### config.mk
export PLATFORM = asap7
export DESIGN_NAME = board_link_master_flat
export DESIGN_NICKNAME = d
export VERILOG_FILES = /design/src/rtl/board_link_master_if.sv /design/src/rtl/board_link_master.sv /design/src/flat_wrapper.sv
export SDC_FILE = /design/constraint.sdc
export NUM_CORES = 1
export LEC_CHECK = 0
export ABC_AREA = 1
export ABC_CLOCK_PERIOD_IN_PS = 744
export BUFFER_PORTS_ARGS = -buffer_cell BUFx2_ASAP7_75t_R
export CAP_MARGIN = 20
export CORE_MARGIN = 1.2
export CORE_UTILIZATION = 55
export CORNER = TC
export CTS_CLUSTER_DIAMETER = 25
export DETAILED_ROUTE_END_ITERATION = 7
export HOLD_SLACK_MARGIN = 12.0
export PLACE_DENSITY = 0.75
export SLEW_MARGIN = 20
export SYNTH_ARGS = -nofsm -noshare
export SYNTH_HDL_FRONTEND = slang
export SYNTH_SLANG_ARGS = --single-unit
export TNS_END_PERCENT = 50
### constraint.sdc
# times in ps, capacitances in fF
create_clock -name clk -period 744 [get_ports clk]
set_input_delay 148.8 -clock clk [delete_from_list [all_inputs] [get_ports clk]]
set_output_delay 148.8 -clock clk [all_outputs]
set_load 0.5 [all_outputs]
### src/rtl/board_link_master_if.sv
// Cross-board link bundle: command inputs, the 4-bit link word
// and the session status seen by the host logic.
interface board_link_master_if;
  logic       start;
  logic       stop;
  logic [2:0] target_level;
  logic [3:0] data_out;
  logic       busy;
  logic [9:0] play_sec;
  logic       timeout;

  modport master (
    input  start, stop, target_level,
    output data_out, busy, play_sec, timeout
  );

  modport slave (
    output start, stop, target_level,
    input  data_out, busy, play_sec, timeout
  );
endinterface

### src/rtl/board_link_master.sv
// Master-board link sequencer: ramps the LED level one step per
// hold window and keeps each link word stable for the slave sync.
module board_link_master #(
  parameter int CLK_HZ         = 100000000,
  parameter int HOLD_CYCLES    = 16,
  parameter int TIME_LIMIT_SEC = 999
) (
  input  logic                 clk,
  input  logic                 rst,
  board_link_master_if.master  link
);

  localparam int HW = $clog2(HOLD_CYCLES + 1);
  localparam int CW = (CLK_HZ > 1) ? $clog2(CLK_HZ) : 1;
  localparam logic [HW-1:0] HOLD_MAX = HW'(HOLD_CYCLES);
  localparam logic [CW-1:0] SEC_MAX  = CW'(CLK_HZ - 1);
  localparam logic [9:0]    SEC_LIM  = 10'(TIME_LIMIT_SEC);

  typedef enum logic [1:0] {
    IDLE,
    PLAY,
    DRAIN
  } state_e;

  state_e          state_q, state_d;
  logic [3:0]      data_q, data_d;
  logic [2:0]      level_q, level_d;
  logic [HW-1:0]   hold_q, hold_d;
  logic [CW-1:0]   sec_q, sec_d;
  logic [9:0]      psec_q, psec_d;
  logic            tout_q, tout_d;
  logic            spend_q, spend_d;
  logic            ppend_q, ppend_d;
  logic            hold_ok;
  logic            start_eff;
  logic            stop_eff;

  always_comb begin
    hold_ok   = (hold_q == HOLD_MAX);
    // a fresh pulse acts in its own cycle; stop beats start
    start_eff = spend_q
              | (link.start & ~link.stop & (state_q == IDLE));
    stop_eff  = ppend_q | (link.stop & (state_q == PLAY));

    state_d = state_q;
    data_d  = data_q;
    level_d = level_q;
    sec_d   = sec_q;
    psec_d  = psec_q;
    tout_d  = tout_q;
    spend_d = (state_q == IDLE) ? start_eff : 1'b0;
    ppend_d = (state_q == PLAY) ? stop_eff : 1'b0;

    unique case (state_q)
      IDLE: begin
        data_d = 4'b0000;
        if (start_eff && hold_ok) begin
          data_d  = 4'b1000;
          level_d = 3'd0;
          psec_d  = 10'd0;
          sec_d   = '0;
          tout_d  = 1'b0;
          spend_d = 1'b0;
          state_d = PLAY;
        end
      end
      PLAY: begin
        if (sec_q == SEC_MAX) begin
          sec_d = '0;
          if (psec_q != 10'h3ff) psec_d = psec_q + 10'd1;
        end else begin
          sec_d = sec_q + 1'b1;
        end
        if (TIME_LIMIT_SEC != 0 && psec_d == SEC_LIM) tout_d = 1'b1;
        if (hold_ok) begin
          if (stop_eff || tout_q) begin
            state_d = DRAIN;
            ppend_d = 1'b0;
          end else begin
            if (level_q < link.target_level)
              level_d = level_q + 3'd1;
            else if (level_q > link.target_level)
              level_d = level_q - 3'd1;
            data_d = {1'b1, level_d};
          end
        end
      end
      DRAIN: begin
        if (hold_ok) begin
          if (level_q != 3'd0) begin
            level_d = level_q - 3'd1;
            data_d  = {1'b1, level_d};
          end else begin
            data_d  = 4'b0000;
            state_d = IDLE;
          end
        end
      end
      default: state_d = IDLE;
    endcase

    if (data_d != data_q)
      hold_d = '0;
    else if (hold_ok)
      hold_d = hold_q;
    else
      hold_d = hold_q + 1'b1;
  end

  always_ff @(posedge clk or posedge rst) begin
    if (rst) begin
      state_q <= IDLE;
      data_q  <= 4'b0000;
      level_q <= 3'd0;
      hold_q  <= HOLD_MAX;
      sec_q   <= '0;
      psec_q  <= 10'd0;
      tout_q  <= 1'b0;
      spend_q <= 1'b0;
      ppend_q <= 1'b0;
    end else begin
      state_q <= state_d;
      data_q  <= data_d;
      level_q <= level_d;
      hold_q  <= hold_d;
      sec_q   <= sec_d;
      psec_q  <= psec_d;
      tout_q  <= tout_d;
      spend_q <= spend_d;
      ppend_q <= ppend_d;
    end
  end

  assign link.data_out = data_q;
  assign link.busy     = (state_q != IDLE);
  assign link.play_sec = psec_q;
  assign link.timeout  = tout_q;

endmodule
### src/flat_wrapper.sv
// flat-port wrapper written by rule: the top's interface ports become plain ports
module board_link_master_flat 
#(
  parameter int CLK_HZ         = 100000000,
  parameter int HOLD_CYCLES    = 16,
  parameter int TIME_LIMIT_SEC = 999
)
  (clk, rst, link_start, link_stop, link_target_level, link_data_out, link_busy, link_play_sec, link_timeout);
  board_link_master_if link_i ();
  input  logic clk;
  input  logic rst;
  input wire logic [$bits(link_i.start)-1:0] link_start;
  input wire logic [$bits(link_i.stop)-1:0] link_stop;
  input wire logic [$bits(link_i.target_level)-1:0] link_target_level;
  output wire logic [$bits(link_i.data_out)-1:0] link_data_out;
  output wire logic [$bits(link_i.busy)-1:0] link_busy;
  output wire logic [$bits(link_i.play_sec)-1:0] link_play_sec;
  output wire logic [$bits(link_i.timeout)-1:0] link_timeout;
  assign link_i.start = link_start;
  assign link_i.stop = link_stop;
  assign link_i.target_level = link_target_level;
  assign link_data_out = link_i.data_out;
  assign link_busy = link_i.busy;
  assign link_play_sec = link_i.play_sec;
  assign link_timeout = link_i.timeout;
  board_link_master #(.CLK_HZ(CLK_HZ), .HOLD_CYCLES(HOLD_CYCLES), .TIME_LIMIT_SEC(TIME_LIMIT_SEC)) u_core (.clk(clk), .rst(rst), .link(link_i));
endmodule
==> results of run 1 <==
[registers in the layout, summed over array words and instances (netlist names)]
| signal | flops |
|---|---|
| u_core.sec_q | 27 |
| u_core.link.data_out | 4 |
| u_core.spend_q | 1 |
| u_core.ppend_q | 1 |
| u_core.level_q | 3 |
| u_core.link.timeout | 1 |
| u_core.hold_q | 5 |
| u_core.state_q | 2 |
| u_core.link.play_sec | 10 |
[final timing paths]
check                                        from  slack [ps]                to  cells past startpoint
worst min-delay path             u_core.sec_q[21]          59  u_core.sec_q[21]                      1
worst min register to register   u_core.sec_q[21]          59  u_core.sec_q[21]                      1
max in group asynchronous                     rst         541  u_core.hold_q[4]                      3
worst max register to register  u_core.state_q[1]         292  u_core.hold_q[4]                      9
min in group asynchronous                     rst         128   u_core.sec_q[4]                      3
worst max-delay path            u_core.state_q[1]         292  u_core.hold_q[4]                      9
[power by group through the flow]
stage / Sequential (mW) / Combinational, mW / Clock (mW)
floorplan: 0.0610 / 0.00609 / 0
global placement: 0.0609 / 0.00760 / 0
detailed placement: 0.0609 / 0.00768 / 0
CTS: 0.0585 / 0.00771 / 0.0393
global route: 0.0586 / 0.00837 / 0.0418
finish: 0.0585 / 0.00777 / 0.0384
[worst max-delay path: stages, from the launching register on]
cell and delay [ps]:
DFFASRHQNx1 119, INVx8 22, NOR2x2 45, INVx1 99
NOR2x1 46, OAI21x1 24, NAND3x1 14, AOI21x1 19
NAND2x2 22, NOR3x1 14
[layout make-up]
class	count	area share, %
Multi-Input combinational cell	333	54.16
Sequential cell	54	30.40
Inverter	77	5.219
Tie cell	54	3.508
Tap cell	76	3.291
Timing Repair Buffer	23	2.512
Clock buffer	5	0.5414
Clock inverter	3	0.3681
[logic make-up (layout without fill, tap and decap cells)]
kind of cell | count (synthesis) | count (layout) | share of synthesized area (%)
other | 1 | 54 | 0.07075
XOR/XNOR | 15 | 15 | 3.892
buffers and inverters | 91 | 108 | 7.830
AO/OA/AOI/OAI | 111 | 111 | 20.05
adder cells (fa/ha/maj) | 1 | 1 | 0.2123
AND/OR/NAND/NOR | 206 | 206 | 34.83
flip-flops | 54 | 54 | 33.11
[per-layer routing]
metal  global-route usage [%]  vias to the layer above  share of wire [%]
M7                          0                        -                  0
M6                          0                        0                  0
M5                      1.915                        0                2.2
M4                      1.501                       24                8.3
M3                      16.56                      246                 49
M2                      21.45                     2415                 41
M1                          -                     1664                  -
[Yosys cell counts, drive strengths merged, types with 3 or more instances]
master,n,share of area [%]
INV,77,5.7
NOR2,60,8.8
DFFASRHQN,54,33
NAND2,44,6.7
OAI21,31,5.8
AO21,28,4.0
AND2,20,2.9
AND3,20,3.0
NAND3,19,5.1
AOI21,16,3.0
BUF,14,2.2
NOR3,14,3.8
OR3,13,1.8
XOR2,12,3.1
OA21,11,1.8
AND4,10,1.7
AO32,8,1.5
AO22,5,1.1
OAI22,4,0.94
AOI211,3,0.85
OA211,3,0.57
OR2,3,0.42
OR4,3,0.50
XNOR2,3,0.78
[per-stage QoR]
stage | hold slack [ps] | utilization (%) | setup WS, ps | cells
finish | 59.37 | 62.32 | 292.4 | 625
CTS | 59.11 | 62.32 | 298.8 | 625
global route | 61.79 | 62.32 | 276.3 | 625
detailed placement | 61.14 | 61.75 | 298.3 | 617
floorplan | 58.81 | - | 387.3 | 532
global placement | 61.17 | 61.75 | 304.4 | 617
==> results.toml, run 1 <==
[worst_setup_path]
start_kind = "flip-flop"
path_class = "flip-flop to flip-flop"
crit_required_ps = 787
arrival_ps = 495
worst-path-max-fanout = 24
critPathCaptureType = "flip-flop"

[clock_network]
cts_sinks = 54
cts_root_buf = "BUFx2"
htree_levels = 2
clkLatencyLatePin_ps = 63
clock_path_buffers = 2
cts_made_buffers = 5
clkTransAtPathRegs_ps = 54
cts-resized-gates = 0
cts_setup_buffers = 0
hold_buffers = 0
cts_tree = "built"

[floorplanning]
initial_core_util_pct = 57.22
die_area_sq_um = 169.0
die_w_microns = 13.00
coreArea_sq_um = 108.0
boundaryPins = 23
die_y_microns = 13.00
rows = 38

[run]
cap_violations = 0

[global_routing]
grt_pass1_wl_mm = 1.883
grt_pass1_vias = 3826
grtUsageTotal_pct = 8.482
grt.overflow.total = 0
grt_max_degree = 55

[timing]
setup_violations = 0
max_slew_margin_pct = 46.80
worst_pin_slew_ps = 170.2
post-route-period-util_pct = 60.70
fmax_ghz = 2.214
final_hold_viol_count = 0
period_minus_slack_ps = 451.6
maxSlewViolCount = 0
fin_tns_setup_ps = 0
skew_ps = 8.229
grt_setup_unrepaired = "no"

[drt]
wl_mm = 1.151
drt_iter0_drc = 137
viasPerCell = 6.958
vias = 4349
drc = 0
wl_m4_microns = 95
post_drt_wl_per_cell_microns = 1.842
dr_wl_m3_microns = 559
wl_m2_microns = 470
antenna_left = 0
drt-pass1-iter-count = 6

[outcome]
outcome = "completed"

[yosys]
yosys_warnings = 1
synthCells = 479
async_reset_ff_share_pct = 100.0
synth_ff_type = "DFFASRHQNx1"
ys_seq_area_share_pct = 33.11
synth.avg_cell_area_sq_um = 0.1291
yosys_register_bits = 54
synth_cell_type_count = 39
netlist_area_sq_um = 61.82

[power]
pwr-share-clk_pct = 36.7
comb_power_share_pct = 7.4
netSwitchingFraction_pct = 33.63
p_int_mw = 0.06944
worst_ir_drop_vdd_mv = 0.9058
p_seq_share_pct = 55.9
power_density_nw_per_um2 = 1555
p_leak_nw = 55.86
switchingPower_mw = 0.03521
finalPower_mw = 0.1047

[placement]
port_buffers = 22
gp_congestion = 0.5933
place_hpwl_microns = 872.9
placed_area_sq_um = 66.72

[worst_hold_path]
min_path_type = "flip-flop to flip-flop"

[finish]
layout_common_cells = "INVx1 (73), NOR2x1 (57), DFFASRHQNx1 (54), TIEHIx1 (54), NAND2x1 (39)"
final_common_cell = "INVx1"
seqCellArea_sq_um = 20.47
drive_above_1_share_pct = 18.21
multi_input_area_sq_um = 36.46
final_nets = 555
fill_cells = 598
stdcell_area_sq_um = 67.33
synthToLayoutAreaGrowth_pct = 8.915
num_antenna_cells = 0
No activity file was read; power rests on OpenSTA's default activity.
==> run 2, diff against run 1 <==
--- a/config.mk
+++ b/config.mk
@@ -6,7 +6,7 @@
 export NUM_CORES = 1
 export LEC_CHECK = 0
 export ABC_AREA = 1
-export ABC_CLOCK_PERIOD_IN_PS = 744
+export ABC_CLOCK_PERIOD_IN_PS = 460
 export BUFFER_PORTS_ARGS = -buffer_cell BUFx2_ASAP7_75t_R
 export CAP_MARGIN = 20
 export CORE_MARGIN = 1.2
==> constraint.sdc (replaced) <==
# times in ps, capacitances in fF
create_clock -name clk -period 460 [get_ports clk]
set_input_delay 92 -clock clk [delete_from_list [all_inputs] [get_ports clk]]
set_output_delay 92 -clock clk [all_outputs]
set_load 0.5 [all_outputs]
==> results.toml, run 2 (synthesis results as in run 1) <==
[global_routing]
grt_max_degree = 31
grtUsageTotal_pct = 8.419
grt.overflow.total = 0
grt_pass1_wl_mm = 1.882
grt_pass1_vias = 3969

[drt]
wl_mm = 1.133
drc = 0
dr_wl_m3_microns = 557
wl_m4_microns = 81
drt_iter0_drc = 114
wl_m2_microns = 469
viasPerCell = 6.960
antenna_left = 0
vias = 4371
drt-pass1-iter-count = 3
post_drt_wl_per_cell_microns = 1.804

[worst_setup_path]
r2r-start = "u_core.hold_q[2]"
rrSetupSlack_ps = 42
reg2reg_to = "u_core.sec_q[15]"
crit_path_end = "u_core.sec_q[15]"
arrival_ps = 463
worst-path-max-fanout = 22
path_class = "flip-flop to flip-flop"
start_kind = "flip-flop"
critPathCaptureType = "flip-flop"
crit_required_ps = 504
critPathLaunch = "u_core.hold_q[2]"
r2r_cells = 8

[outcome]
outcome = "completed"

[clock_network]
cts_sinks = 54
clkTransAtPathRegs_ps = 49
hold_buffers = 0
cts_root_buf = "BUFx2"
cts-resized-gates = 0
cts_made_buffers = 5
cts_tree = "built"
cts_setup_buffers = 0
htree_levels = 2
clkLatencyLatePin_ps = 61
clock_path_buffers = 2

[timing]
skew_ps = 7.363
post-route-period-util_pct = 90.92
fin_tns_setup_ps = 0
grt_setup_unrepaired = "no"
period_minus_slack_ps = 418.2
setup_violations = 0
timing.final.ws_setup_ps = 41.76
final_hold_viol_count = 0
worst_pin_slew_ps = 139.1
maxSlewViolCount = 0
fmax_ghz = 2.391
max_slew_margin_pct = 56.55
whs_ps = 52.70

[finish]
final_nets = 558
stdcell_area_sq_um = 67.81
largest_reg_flops = 27
regMostFlops = "u_core.sec_q"
drive_above_1_share_pct = 18.66
synthToLayoutAreaGrowth_pct = 9.694
fill_cells = 591
num_antenna_cells = 0
final_common_cell = "INVx1"
layout_common_cells = "INVx1 (73), NOR2x1 (57), DFFASRHQNx1 (54), TIEHIx1 (54), NAND2x1 (39)"

[placement]
gp_congestion = 0.5831
port_buffers = 22
placed_area_sq_um = 66.98
place_ws_ps = 61.36
place_hpwl_microns = 892.4

[worst_hold_path]
min_path_type = "input pin to asynchronous set/reset pin"

[power]
p_leak_nw = 56.84
worst_ir_drop_vdd_mv = 1.457
finalPower_mw = 0.1804
power_density_nw_per_um2 = 2660

[floorplanning]
initial_core_util_pct = 57.22
coreArea_sq_um = 108.0
die_y_microns = 13.00
boundaryPins = 23
rows = 38
die_w_microns = 13.00
die_area_sq_um = 169.0

[run]
cap_violations = 0
==> run 2: cell count changes in the layout (fill, tap and decap cells not counted), sizes merged <==
cell,previous run,this run
INV,80,78
BUF,28,33
==> run 2: metal layers <==
| metal | vias to the layer above | part of all wire, % | global-route usage (%) |
|---|---|---|---|
| M7 | - | 0 | 0 |
| M6 | 0 | 0 | 0 |
| M5 | 0 | 2.1 | 1.841 |
| M4 | 23 | 7.1 | 1.478 |
| M3 | 219 | 49 | 16.52 |
| M2 | 2460 | 41 | 21.22 |
| M1 | 1669 | - | - |
==> run 2: worst min path at each step <==
stage	from	endpoint	depth (start not counted)
after floorplan	u_core.sec_q[21]	u_core.sec_q[21]	1
after CTS	rst	u_core.sec_q[4]	2
after global routing	rst	u_core.hold_q[1]	2
after global placement	u_core.sec_q[21]	u_core.sec_q[21]	1
after detailed placement	u_core.sec_q[21]	u_core.sec_q[21]	1
final	rst	u_core.sec_q[4]	2
==> run 2: final cells by class <==
type / instances / area [sq um] / share of cell area (%)
multi-input combinational: 333 / 36.46 / 53.77
sequential: 54 / 20.47 / 30.19
inverter: 77 / 3.514 / 5.182
tie: 54 / 2.362 / 3.483
tap: 76 / 2.216 / 3.268
timing repair buffer: 26 / 1.954 / 2.881
clock buffer: 7 / 0.7436 / 1.097
clock inverter: 1 / 0.08748 / 0.1290
==> run 2: power by group <==
group	leakage, nW	internal, mW	switching, mW
Combinational	46.5	0.00306	0.00942
Clock	0.989	0.0287	0.0446
Sequential	9.33	0.0946	0
==> run 2: metrics by stage <==
step / utilization (%) / cells
after global placement: 62.00 / 620
after global routing: 62.77 / 628
after detailed placement: 62.00 / 620
after floorplan: - / 532
after CTS: 62.77 / 628
final: 62.77 / 628
==> run 2: worst max-delay path: stages (launching register included) <==
cell and delay, ps:
DFFASRHQNx1 94, NAND2x2 31, NOR3x2 32, AO21x1 41, AND2x4 36, INVx2 47
NOR2x1 51, INVx1 27, OA211x2 31
